## src/rtl/irq_pkg.sv

```systemverilog
// Shared definitions for the interrupt arbiter: FSM state codes, register
// offsets, vector width and a highest-set-bit helper.
package irq_pkg;

  localparam int unsigned VEC_W   = 8;
  // Widest vector max_index() accepts; narrower vectors are zero-extended.
  localparam int unsigned MAX_SRC = 32;

  localparam logic [1:0] StIdle = 2'd0;
  localparam logic [1:0] StReq  = 2'd1;
  localparam logic [1:0] StAck  = 2'd2;

  localparam logic [13:0] MASK_OFS   = 14'd0;
  localparam logic [13:0] EOI_OFS    = 14'd2;
  localparam logic [13:0] STATUS_OFS = 14'd4;

  // Index of the highest set bit; 0 for an all-zero vector, so qualify with |v.
  function automatic logic [VEC_W-1:0] max_index(input logic [MAX_SRC-1:0] v);
    logic [VEC_W-1:0] idx;
    idx = '0;
    for (int i = 0; i < MAX_SRC; i++) begin
      if (v[i]) idx = VEC_W'(i);
    end
    return idx;
  endfunction

endpackage

```

## src/rtl/irq_prio_enc.sv

```systemverilog
// Highest-index request encoder. Only requests strictly above the in-service
// threshold compete; with no threshold every request competes.
module irq_prio_enc
  import irq_pkg::*;
#(
  parameter int unsigned NUM_SRC = 8
) (
  input  logic [NUM_SRC-1:0] req,
  input  logic               thr_valid,
  input  logic [VEC_W-1:0]   thr,
  output logic [VEC_W-1:0]   idx,
  output logic               any_valid
);

  // Later (higher) indices overwrite earlier ones, leaving the highest winner.
  always_comb begin
    idx       = '0;
    any_valid = 1'b0;
    for (int i = 0; i < NUM_SRC; i++) begin
      if (req[i] && (!thr_valid || (VEC_W'(i) > thr))) begin
        idx       = VEC_W'(i);
        any_valid = 1'b1;
      end
    end
  end

endmodule

```

## src/rtl/irq_arbiter.sv

```systemverilog
// Interrupt arbiter: samples active-low device requests, applies MASK and
// in-service tracking, and runs the int_n / int_ack_n handshake with the CPU.
// Optional macro IRQ_EDGE_EN switches request detection from level-sensitive
// to per-source falling-edge latches.
module irq_arbiter
  import irq_pkg::*;
#(
  parameter int unsigned NUM_SRC     = 8,
  parameter logic [13:0] BASE_ADDR   = 14'h2000,
  parameter int unsigned ACK_TIMEOUT = 255
) (
  input  logic               clk,
  input  logic               rst,
  input  logic [NUM_SRC-1:0] irq_n,
  input  logic               int_ack_n,
  output logic               int_n,
  output logic [VEC_W-1:0]   vector,
  output logic               vector_valid,
  input  logic [13:0]        addr_bus,
  input  logic               rd_n,
  input  logic               wr_n,
  input  logic [15:0]        wdata,
  output logic [15:0]        rdata
);

  localparam int unsigned IdxW       = (NUM_SRC > 1) ? $clog2(NUM_SRC) : 1;
  localparam logic [13:0] MaskAddr   = BASE_ADDR + MASK_OFS;
  localparam logic [13:0] EoiAddr    = BASE_ADDR + EOI_OFS;
  localparam logic [13:0] StatusAddr = BASE_ADDR + STATUS_OFS;

  logic [NUM_SRC-1:0] irq_s_q, mask_q, mask_d, isr_q, isr_d, pend;
  logic [NUM_SRC-1:0] eoi_clr, set_isr;
  logic [1:0]         state_q, state_d;
  logic [VEC_W-1:0]   sel_q, sel_d, vector_q, vector_d, win_idx, isr_top;
  logic [15:0]        cnt_q, cnt_d, cnt_inc, rdata_q, rdata_d;
  logic               int_n_q, int_n_d, vv_q, vv_d, win_valid;
  logic               unused_wdata;

  assign unused_wdata = ^wdata;

`ifdef IRQ_EDGE_EN
  logic [NUM_SRC-1:0] lat_q, lat_d;
  assign pend = lat_q & mask_q;
  // A fresh falling edge during ACK for sel survives the clear.
  assign lat_d = (lat_q & ~set_isr) | (irq_s_q & ~irq_n);
`else
  assign pend = ~irq_s_q & mask_q;
`endif

  assign isr_top = max_index(MAX_SRC'(isr_q));

  irq_prio_enc #(
    .NUM_SRC (NUM_SRC)
  ) u_prio_enc (
    .req       (pend),
    .thr_valid (|isr_q),
    .thr       (isr_top),
    .idx       (win_idx),
    .any_valid (win_valid)
  );

  // Register file: MASK write, EOI clear decode, registered read mux (pre-write data).
  always_comb begin
    mask_d  = mask_q;
    eoi_clr = '0;
    rdata_d = '0;
    if (!wr_n && (addr_bus == MaskAddr)) mask_d = wdata[NUM_SRC-1:0];
    // Indices at or above NUM_SRC shift out and clear nothing.
    if (!wr_n && (addr_bus == EoiAddr)) eoi_clr = NUM_SRC'(1'b1) << wdata[IdxW-1:0];
    if (!rd_n) begin
      if (addr_bus == MaskAddr) begin
        rdata_d = 16'(mask_q);
      end else if (addr_bus == StatusAddr) begin
        rdata_d = {8'(isr_q), 8'(pend)};
      end
    end
  end

  // Handshake FSM: arbitrate in IDLE, hold sel through REQ, strobe vector in ACK.
  always_comb begin
    state_d  = state_q;
    sel_d    = sel_q;
    cnt_d    = cnt_q;
    cnt_inc  = cnt_q + 16'd1;
    int_n_d  = int_n_q;
    vector_d = vector_q;
    vv_d     = 1'b0;
    set_isr  = '0;
    case (state_q)
      StIdle: begin
        if (win_valid) begin
          sel_d   = win_idx;
          int_n_d = 1'b0;
          cnt_d   = '0;
          state_d = StReq;
        end
      end
      StReq: begin
        if (!int_ack_n) begin
          int_n_d  = 1'b1;
          vector_d = sel_q;
          vv_d     = 1'b1;
          state_d  = StAck;
        end else begin
          cnt_d = cnt_inc;
          if (cnt_inc == 16'(ACK_TIMEOUT)) begin
            int_n_d = 1'b1;
            state_d = StIdle;
          end
        end
      end
      StAck: begin
        set_isr = NUM_SRC'(1'b1) << sel_q;
        state_d = StIdle;
      end
      default: begin
        int_n_d = 1'b1;
        state_d = StIdle;
      end
    endcase
    // Set after clear so an ACK for the EOI'd index keeps the bit.
    isr_d = (isr_q & ~eoi_clr) | set_isr;
  end

  // State registers with synchronous reset.
  always_ff @(posedge clk) begin
    if (rst) begin
      irq_s_q  <= '1;
      mask_q   <= '1;
      isr_q    <= '0;
      state_q  <= StIdle;
      sel_q    <= '0;
      cnt_q    <= '0;
      int_n_q  <= 1'b1;
      vector_q <= '0;
      vv_q     <= 1'b0;
      rdata_q  <= '0;
`ifdef IRQ_EDGE_EN
      lat_q    <= '0;
`endif
    end else begin
      irq_s_q  <= irq_n;
      mask_q   <= mask_d;
      isr_q    <= isr_d;
      state_q  <= state_d;
      sel_q    <= sel_d;
      cnt_q    <= cnt_d;
      int_n_q  <= int_n_d;
      vector_q <= vector_d;
      vv_q     <= vv_d;
      rdata_q  <= rdata_d;
`ifdef IRQ_EDGE_EN
      lat_q    <= lat_d;
`endif
    end
  end

  assign int_n        = int_n_q;
  assign vector       = vector_q;
  assign vector_valid = vv_q;
  assign rdata        = rdata_q;

endmodule

```

## config.mk

```make
export PLATFORM = ihp-sg13g2
export DESIGN_NAME = irq_arbiter
export DESIGN_NICKNAME = d
export VERILOG_FILES = /design/src/rtl/irq_pkg.sv /design/src/rtl/irq_prio_enc.sv /design/src/rtl/irq_arbiter.sv
export SDC_FILE = /design/constraint.sdc
export NUM_CORES = 1
export LEC_CHECK = 0
export BUFFER_PORTS_ARGS = -buffer_cell sg13g2_buf_2
export CAP_MARGIN = 20
export CORE_MARGIN = 35
export CORE_UTILIZATION = 40
export DETAILED_ROUTE_END_ITERATION = 8
export HOLD_SLACK_MARGIN = 0.08
export PLACE_DENSITY = 0.59
export RECOVER_POWER = 100
export SLEW_MARGIN = 20
export SYNTH_ARGS = -nofsm -noshare
export SYNTH_HDL_FRONTEND = slang
export SYNTH_HIERARCHICAL = 1
export SYNTH_SLANG_ARGS = --single-unit
```

## constraint.sdc

```tcl
create_clock -name clk -period 1.7 [get_ports clk]
set_clock_uncertainty 0.1 [all_clocks]
set_input_delay 0 -clock clk [delete_from_list [all_inputs] [get_ports clk]]
set_output_delay 0 -clock clk [all_outputs]
set_load 0.005 [all_outputs]
```

==> results.sh, run 1 <==
export IMPL_finalNonFillerCells=651
export IMPL_io_pin_count=69
export IMPL_setup_slack_ns=-0.0191
export IMPL_antenna_found_initial=0
export IMPL_fmax_mhz=582
export IMPL_muxShareOfSynthArea_pct=2.36
export IMPL_post_dp_cell_area_sq_um=8210
export IMPL_grt_pass1_vias=3495
export IMPL_yosys_area_share_simple_pct=27.0
export IMPL_clock_latency_ns=0.33
export IMPL_core_area_sq_um=16800
export IMPL_fin_area_sq_um=9340
export IMPL_grt_first_pass_wirelength_um=21700
export IMPL_yosys_register_bits=76
export IMPL_drtIter0Drc=122
export IMPL_ff2ff_setup_slack_ns=-0.02
export IMPL_synth_compound_area_share_pct=11.1
export IMPL_diodes=0
export IMPL_clockRootBuffer="buf_4"
export IMPL_dieHeight_um=201
export IMPL_worst_r2r_startpoint="isr_q[2]$_SDFF_PP0_"
export IMPL_multiInputGateArea_sq_um=2940
export IMPL_worstSetupStartpointType="flip-flop"
export IMPL_numCtsBuffers=17
export IMPL_clk_pin_slew_ns=0.03
export IMPL_detail_route_wl_per_cell_um=21.9
export IMPL_synth_distinct_cells=32
export IMPL_vias=3383
export IMPL_outcome="complete, but fails checks"
export IMPL_rows=34
export IMPL_hold_viol=0
export IMPL_drc_errors=0
export IMPL_dr_pass1_iters=4
export IMPL_cts_tree="done"
export IMPL_crit_required_ns=1.82
export IMPL_fin_tns_setup_ns=-0.0335
export IMPL_synth_xor_area_share_pct=1.05
export IMPL_path_class="flip-flop to flip-flop"
export IMPL_seq_area_sq_um=3730
export IMPL_place_congestion=0.525
export IMPL_post_route_period_util_pct=101
export IMPL_max_vdd_ir_drop_mv=5.66
export IMPL_fp_dieW_um=201
export IMPL_worst_pin_slew_ns=0.380
export IMPL_drv_cap=0
export IMPL_io_buffers=60
export IMPL_area_delta_synth_final_pct=35.2
export IMPL_cp_max_fo=5
export IMPL_gr_total_overflow=0
export IMPL_violations="max-fanout violations, negative setup slack"
export IMPL_final_common_cell="tiehi"
export IMPL_power_density_nw_per_um2=425
export IMPL_fill_cells=962
export IMPL_tapCellCount=0
export IMPL_hold_depth=3
export IMPL_clk_path_buf_depth=2
export IMPL_crit_arrival_ns=1.84
export IMPL_drv_fanout=1
export IMPL_die_area_sq_um=40600
export IMPL_yosys_warnings=4
export IMPL_leakage_nw=517
export IMPL_drive_gt1_share_pct=13.7
export IMPL_syn_area_sq_um=6910
export IMPL_grt_max_degree=17
export IMPL_period_minus_slack_ns=1.72
export IMPL_synth_comb_area_leader="simple AND/OR/NAND/NOR gates"
export IMPL_crit_path_end_kind="flip-flop"
export IMPL_hpwl_um=10900
export IMPL_netlist_instances=423
export IMPL_routed_wl_um=14300
export IMPL_worstHoldStart="irq_n[0]"
export IMPL_maxSlewViolCount=0
export IMPL_final_cell_mix="tiehi, dfrbpq_1, buf_1"
export IMPL_dp_cells=586
export IMPL_setup_worst_path_start="isr_q[2]$_SDFF_PP0_"
export IMPL_htreeDepth=4
export IMPL_antenna_left=0
export IMPL_ys_seq_area_share_pct=53.9
export IMPL_nets=692
export IMPL_relSlewSlack_pct=84.8
export IMPL_grt_usage_pct=4.76
export IMPL_start_util_pct=41.0
export IMPL_r2r_cells=15
export IMPL_clock_sinks=76
export IMPL_setup_violations=6
export IMPL_avgSynthCellArea_sq_um=16.3
export IMPL_hp_class="input port to flip-flop"
export IMPL_viasPerCell=5.20
export IMPL_rsz0062_at_grt="true"
[path summary, 6_finish.rpt]
| path | to |
|---|---|
| worst min register to register | rdata[5]$_SDFF_PP0_ |
| worst max register to register | int_n$_SDFFE_PP1P_ |
| worst min-delay path | irq_s_q[0]$_SDFF_PP1_ |
| worst max-delay path | int_n$_SDFFE_PP1P_ |
[Yosys cell counts]
master / number / area share [%]
buf_2: 1 / 0.13
and4_1: 3 / 0.63
tielo: 2 / 0.21
nor2_1: 29 / 3.0
or4_1: 5 / 1.1
o21ai_1: 24 / 3.2
or2_1: 19 / 2.5
nand2_1: 45 / 4.7
nand3_1: 13 / 1.7
nand2b_1: 9 / 1.2
inv_1: 25 / 2.0
a21o_1: 4 / 0.74
nand4_1: 8 / 1.3
and2_1: 16 / 2.1
a221oi_1: 1 / 0.21
nand3b_1: 7 / 1.3
nor2b_1: 24 / 3.2
nor4_2: 2 / 0.63
a22oi_1: 3 / 0.47
a21oi_1: 48 / 6.3
dfrbpq_1: 76 / 54
nor3_2: 3 / 0.71
a21oi_2: 1 / 0.21
nor4_1: 5 / 0.79
nor3_1: 14 / 1.8
buf_1: 18 / 1.9
xor2_1: 3 / 0.63
tiehi: 1 / 0.11
and3_1: 2 / 0.37
buf_8: 1 / 0.34
mux2_1: 9 / 2.4
xnor2_1: 2 / 0.42
[per-stage QoR]
step                total power [mW]  utilization, %  hold WS, ns  setup WS (ns)
detailed placement              2.74            48.7       0.0662        -0.0560
finish                          3.97            55.5       0.0996        -0.0191
floorplan                       2.63               -      0.00517        0.00814
global route                    4.12            55.5       0.0855         -0.188
CTS                             3.98            55.1       0.0810        -0.0384
global placement                2.73            48.7       0.0648        -0.0905
[logic make-up after synthesis]
group / count (synthesis)
xor+xnor: 5
compound gates: 81
flops: 76
buf+inv: 45
mux: 9
other cells: 3
simple gates: 204
[flip-flops by register name, summed over array words and instances (netlist names)]
| name | count |
|---|---|
| cnt_q | 16 |
| rdata | 16 |
| irq_s_q | 8 |
| isr_q | 8 |
| mask_q | 8 |
| sel_q | 8 |
| vector | 8 |
| state_q | 2 |
| int_n | 1 |
| vector_valid | 1 |
[layout make-up]
class,count,share of cell area (%)
multi-input cells,299,31.5
inverters,25,1.48
tie cells,90,6.99
repair buffers,140,15.6
flip-flops and latches,76,39.9
clock inverters,4,0.233
clock buffers,17,4.20
[per-layer routing]
| metal | global-route usage (%) | wire (um) |
|---|---|---|
| Metal5 | 0 | 0 |
| Metal4 | 0 | 222 |
| Metal3 | 7.58 | 6150 |
| Metal2 | 11.9 | 7910 |
[timing repair]
item                       CTS  global route
pin swaps                    9            21
hold buffers                35             1
gates cloned                 0             0
hold endpoints to repair    63             1
resized for setup           10            23
setup endpoints to repair   23            34
setup buffers                5             4
[critical path, stage by stage (launching register included)]
cell and delay, ns:
dfrbpq_2 0.19, buf_2 0.09, o21ai_1 0.10, nand3b_1 0.14
buf_2 0.11, buf_1 0.06, buf_1 0.06, nand3_1 0.05
a21oi_2 0.07, a21oi_2 0.07, nand3b_1 0.10, buf_1 0.09
nand2_2 0.10, a21oi_1 0.11, o21ai_1 0.06, a21o_1 0.11
[power by group]
part	total [mW]	switching [mW]	internal, mW
sequential	2.46	0.0273	2.44
combinational	0.324	0.169	0.154
clock	1.19	0.470	0.715
(Power assumes the default switching activity.)
==> inputs of run 2 (changes only) <==
Settings changed: GPL_TIMING_DRIVEN set to 0.
==> results.sh, run 2 (same netlist as run 1, synthesis figures left out) <==
export IMPL_setup_violations=26
export IMPL_timing_rr_end="sel_q[1]$_SDFFE_PP0P_"
export IMPL_htreeDepth=4
export IMPL_power_density_nw_per_um2=419
export IMPL_antenna_left=0
export IMPL_pwr_share_comb_pct=9.7
export IMPL_hp_class="input port to flip-flop"
export IMPL_hold_viol=7
export IMPL_worstSetupStartpointType="flip-flop"
export IMPL_start_util_pct=41.0
export IMPL_core_area_sq_um=16800
export IMPL_drv_cap=0
export IMPL_rsz0062_at_grt="true"
export IMPL_io_pin_count=69
export IMPL_seqPwrFrac_pct=60.9
export IMPL_drc_errors=0
export IMPL_period_minus_slack_ns=1.88
export IMPL_drive_gt1_share_pct=16.5
export IMPL_die_area_sq_um=40600
export IMPL_fp_dieW_um=201
export IMPL_final_common_cell="buf_1"
export IMPL_tapCellCount=0
export IMPL_setup_slack_ns=-0.175
export IMPL_drv_fanout=1
export IMPL_cp_max_fo=3
export IMPL_max_vdd_ir_drop_mv=5.22
export IMPL_area_delta_synth_final_pct=39.6
export IMPL_rows=34
export IMPL_hpwl_um=11400
export IMPL_nets=721
export IMPL_clk_path_buf_depth=2
export IMPL_timing_hold_ws_ns=-0.140
export IMPL_clock_latency_ns=0.33
export IMPL_place_congestion=0.522
export IMPL_fin_area_sq_um=9650
export IMPL_worst_r2r_startpoint="isr_q[2]$_SDFF_PP0_"
export IMPL_final_cell_mix="buf_1, tiehi, dfrbpq_1"
export IMPL_switching_power_mw=0.698
export IMPL_r2r_cells=19
export IMPL_antenna_found_initial=0
export IMPL_swShare_pct=17.2
export IMPL_hold_end="cnt_q[5]$_SDFFE_PP0P_"
export IMPL_violations="negative hold slack, max-fanout violations, negative setup slack"
export IMPL_maxSlewViolCount=0
export IMPL_worst_pin_slew_ns=0.353
export IMPL_postLayoutCoreUtil_pct=57.3
export IMPL_worstHoldStart="rst"
export IMPL_dr_pass1_iters=4
export IMPL_grt_usage_pct=5.23
export IMPL_viasPerCell=5.20
export IMPL_grt_first_pass_wirelength_um=23600
export IMPL_crit_arrival_ns=1.99
export IMPL_fin_tns_setup_ns=-2.70
export IMPL_crit_path_end_kind="flip-flop"
export IMPL_ff2ff_setup_slack_ns=-0.18
export IMPL_clk_pin_slew_ns=0.03
export IMPL_clock_sinks=76
export IMPL_grt_max_degree=17
export IMPL_clockRootBuffer="buf_4"
export IMPL_p_clk_share_pct=29.4
export IMPL_detail_route_wl_per_cell_um=23.1
export IMPL_outcome="complete, but fails checks"
export IMPL_hold_depth=3
export IMPL_dieHeight_um=201
export IMPL_cts_tree="done"
export IMPL_post_dp_cell_area_sq_um=8180
export IMPL_post_route_period_util_pct=110
export IMPL_p_int_mw=3.35
export IMPL_grt_pass1_vias=3569
export IMPL_drtIter0Drc=138
export IMPL_numCtsBuffers=17
export IMPL_fmax_mhz=533
export IMPL_relSlewSlack_pct=85.9
export IMPL_fill_cells=980
export IMPL_diodes=0
export IMPL_gr_total_overflow=0
export IMPL_routed_wl_um=15700
export IMPL_total_power_mw=4.05
export IMPL_vias=3538
export IMPL_leakage_nw=492
export IMPL_path_class="flip-flop to flip-flop"
export IMPL_io_buffers=60
export IMPL_crit_required_ns=1.81
-- run 2: metrics by stage --
step                      worst slack (ns)  std cells
after floorplan                    0.00814        510
after global placement              -0.277        570
after detailed placement            -0.413        582
after CTS                           -0.107        667
after global routing                -0.298        680
final                               -0.175        680
-- run 2: routing by layer --
layer	wire, um	track usage (%)	vias up
Metal5	0	0	-
Metal4	446	0.0658	0
Metal3	6330	7.77	89
Metal2	8950	13.7	1542
Metal1	-	-	1907
-- run 2: critical path, cell delays in order (launching register included) --
cell      delay, ns
dfrbpq_2       0.20
inv_2          0.03
a21oi_2        0.06
nor2_2         0.04
nor2_2         0.05
o21ai_1        0.09
inv_1          0.06
nand4_1        0.15
o21ai_1        0.19
a21oi_2        0.10
buf_1          0.07
buf_1          0.06
buf_1          0.07
buf_1          0.08
buf_1          0.07
buf_1          0.07
buf_2          0.07
a21o_1         0.11
nand2_2        0.04
a21oi_2        0.05
-- run 2: final cells by class --
cell class	count	area (sq um)	area share, %
Buffer	19	160	1.66
Tie cell	90	653	6.77
Timing Repair Buffer	150	1530	15.8
Inverter	25	140	1.45
Sequential cell	76	3730	38.7
Multi-Input combinational cell	299	3020	31.3
Clock buffer	17	392	4.06
Clock inverter	4	21.8	0.226
-- run 2: how the worst max path moves through the flow --
stage	startpoint	to	slack, ns	depth (start not counted)
final	isr_q[2]$_SDFF_PP0_	sel_q[1]$_SDFFE_PP0P_	-0.18	19
after detailed placement	isr_q[2]$_SDFF_PP0_	cnt_q[13]$_SDFFE_PP0P_	-0.41	16
after global routing	isr_q[2]$_SDFF_PP0_	int_n$_SDFFE_PP1P_	-0.30	14
after global placement	isr_q[2]$_SDFF_PP0_	cnt_q[14]$_SDFFE_PP0P_	-0.28	15
after CTS	isr_q[2]$_SDFF_PP0_	cnt_q[13]$_SDFFE_PP0P_	-0.11	15
after floorplan	isr_q[2]$_SDFF_PP0_	state_q[0]$_SDFFE_PP0P_	0.008	14
-- run 2: what timing repair did --
| item | in CTS | in global routing |
|---|---|---|
| resized for setup | 30 | 26 |
| setup buffers | 39 | 29 |
| endpoints found under the setup margin | 26 | 30 |
| pin swaps | 24 | 25 |
| hold buffers | 31 | 2 |
| endpoints found under the hold margin | 60 | 15 |
-- run 2: power groups by stage --
stage	combinational, mW	sequential (mW)	clock (mW)
floorplan	0.155	2.48	0
global placement	0.237	2.48	0
detailed placement	0.254	2.48	0
CTS	0.340	2.46	1.22
global route	0.437	2.47	1.28
finish	0.394	2.46	1.19
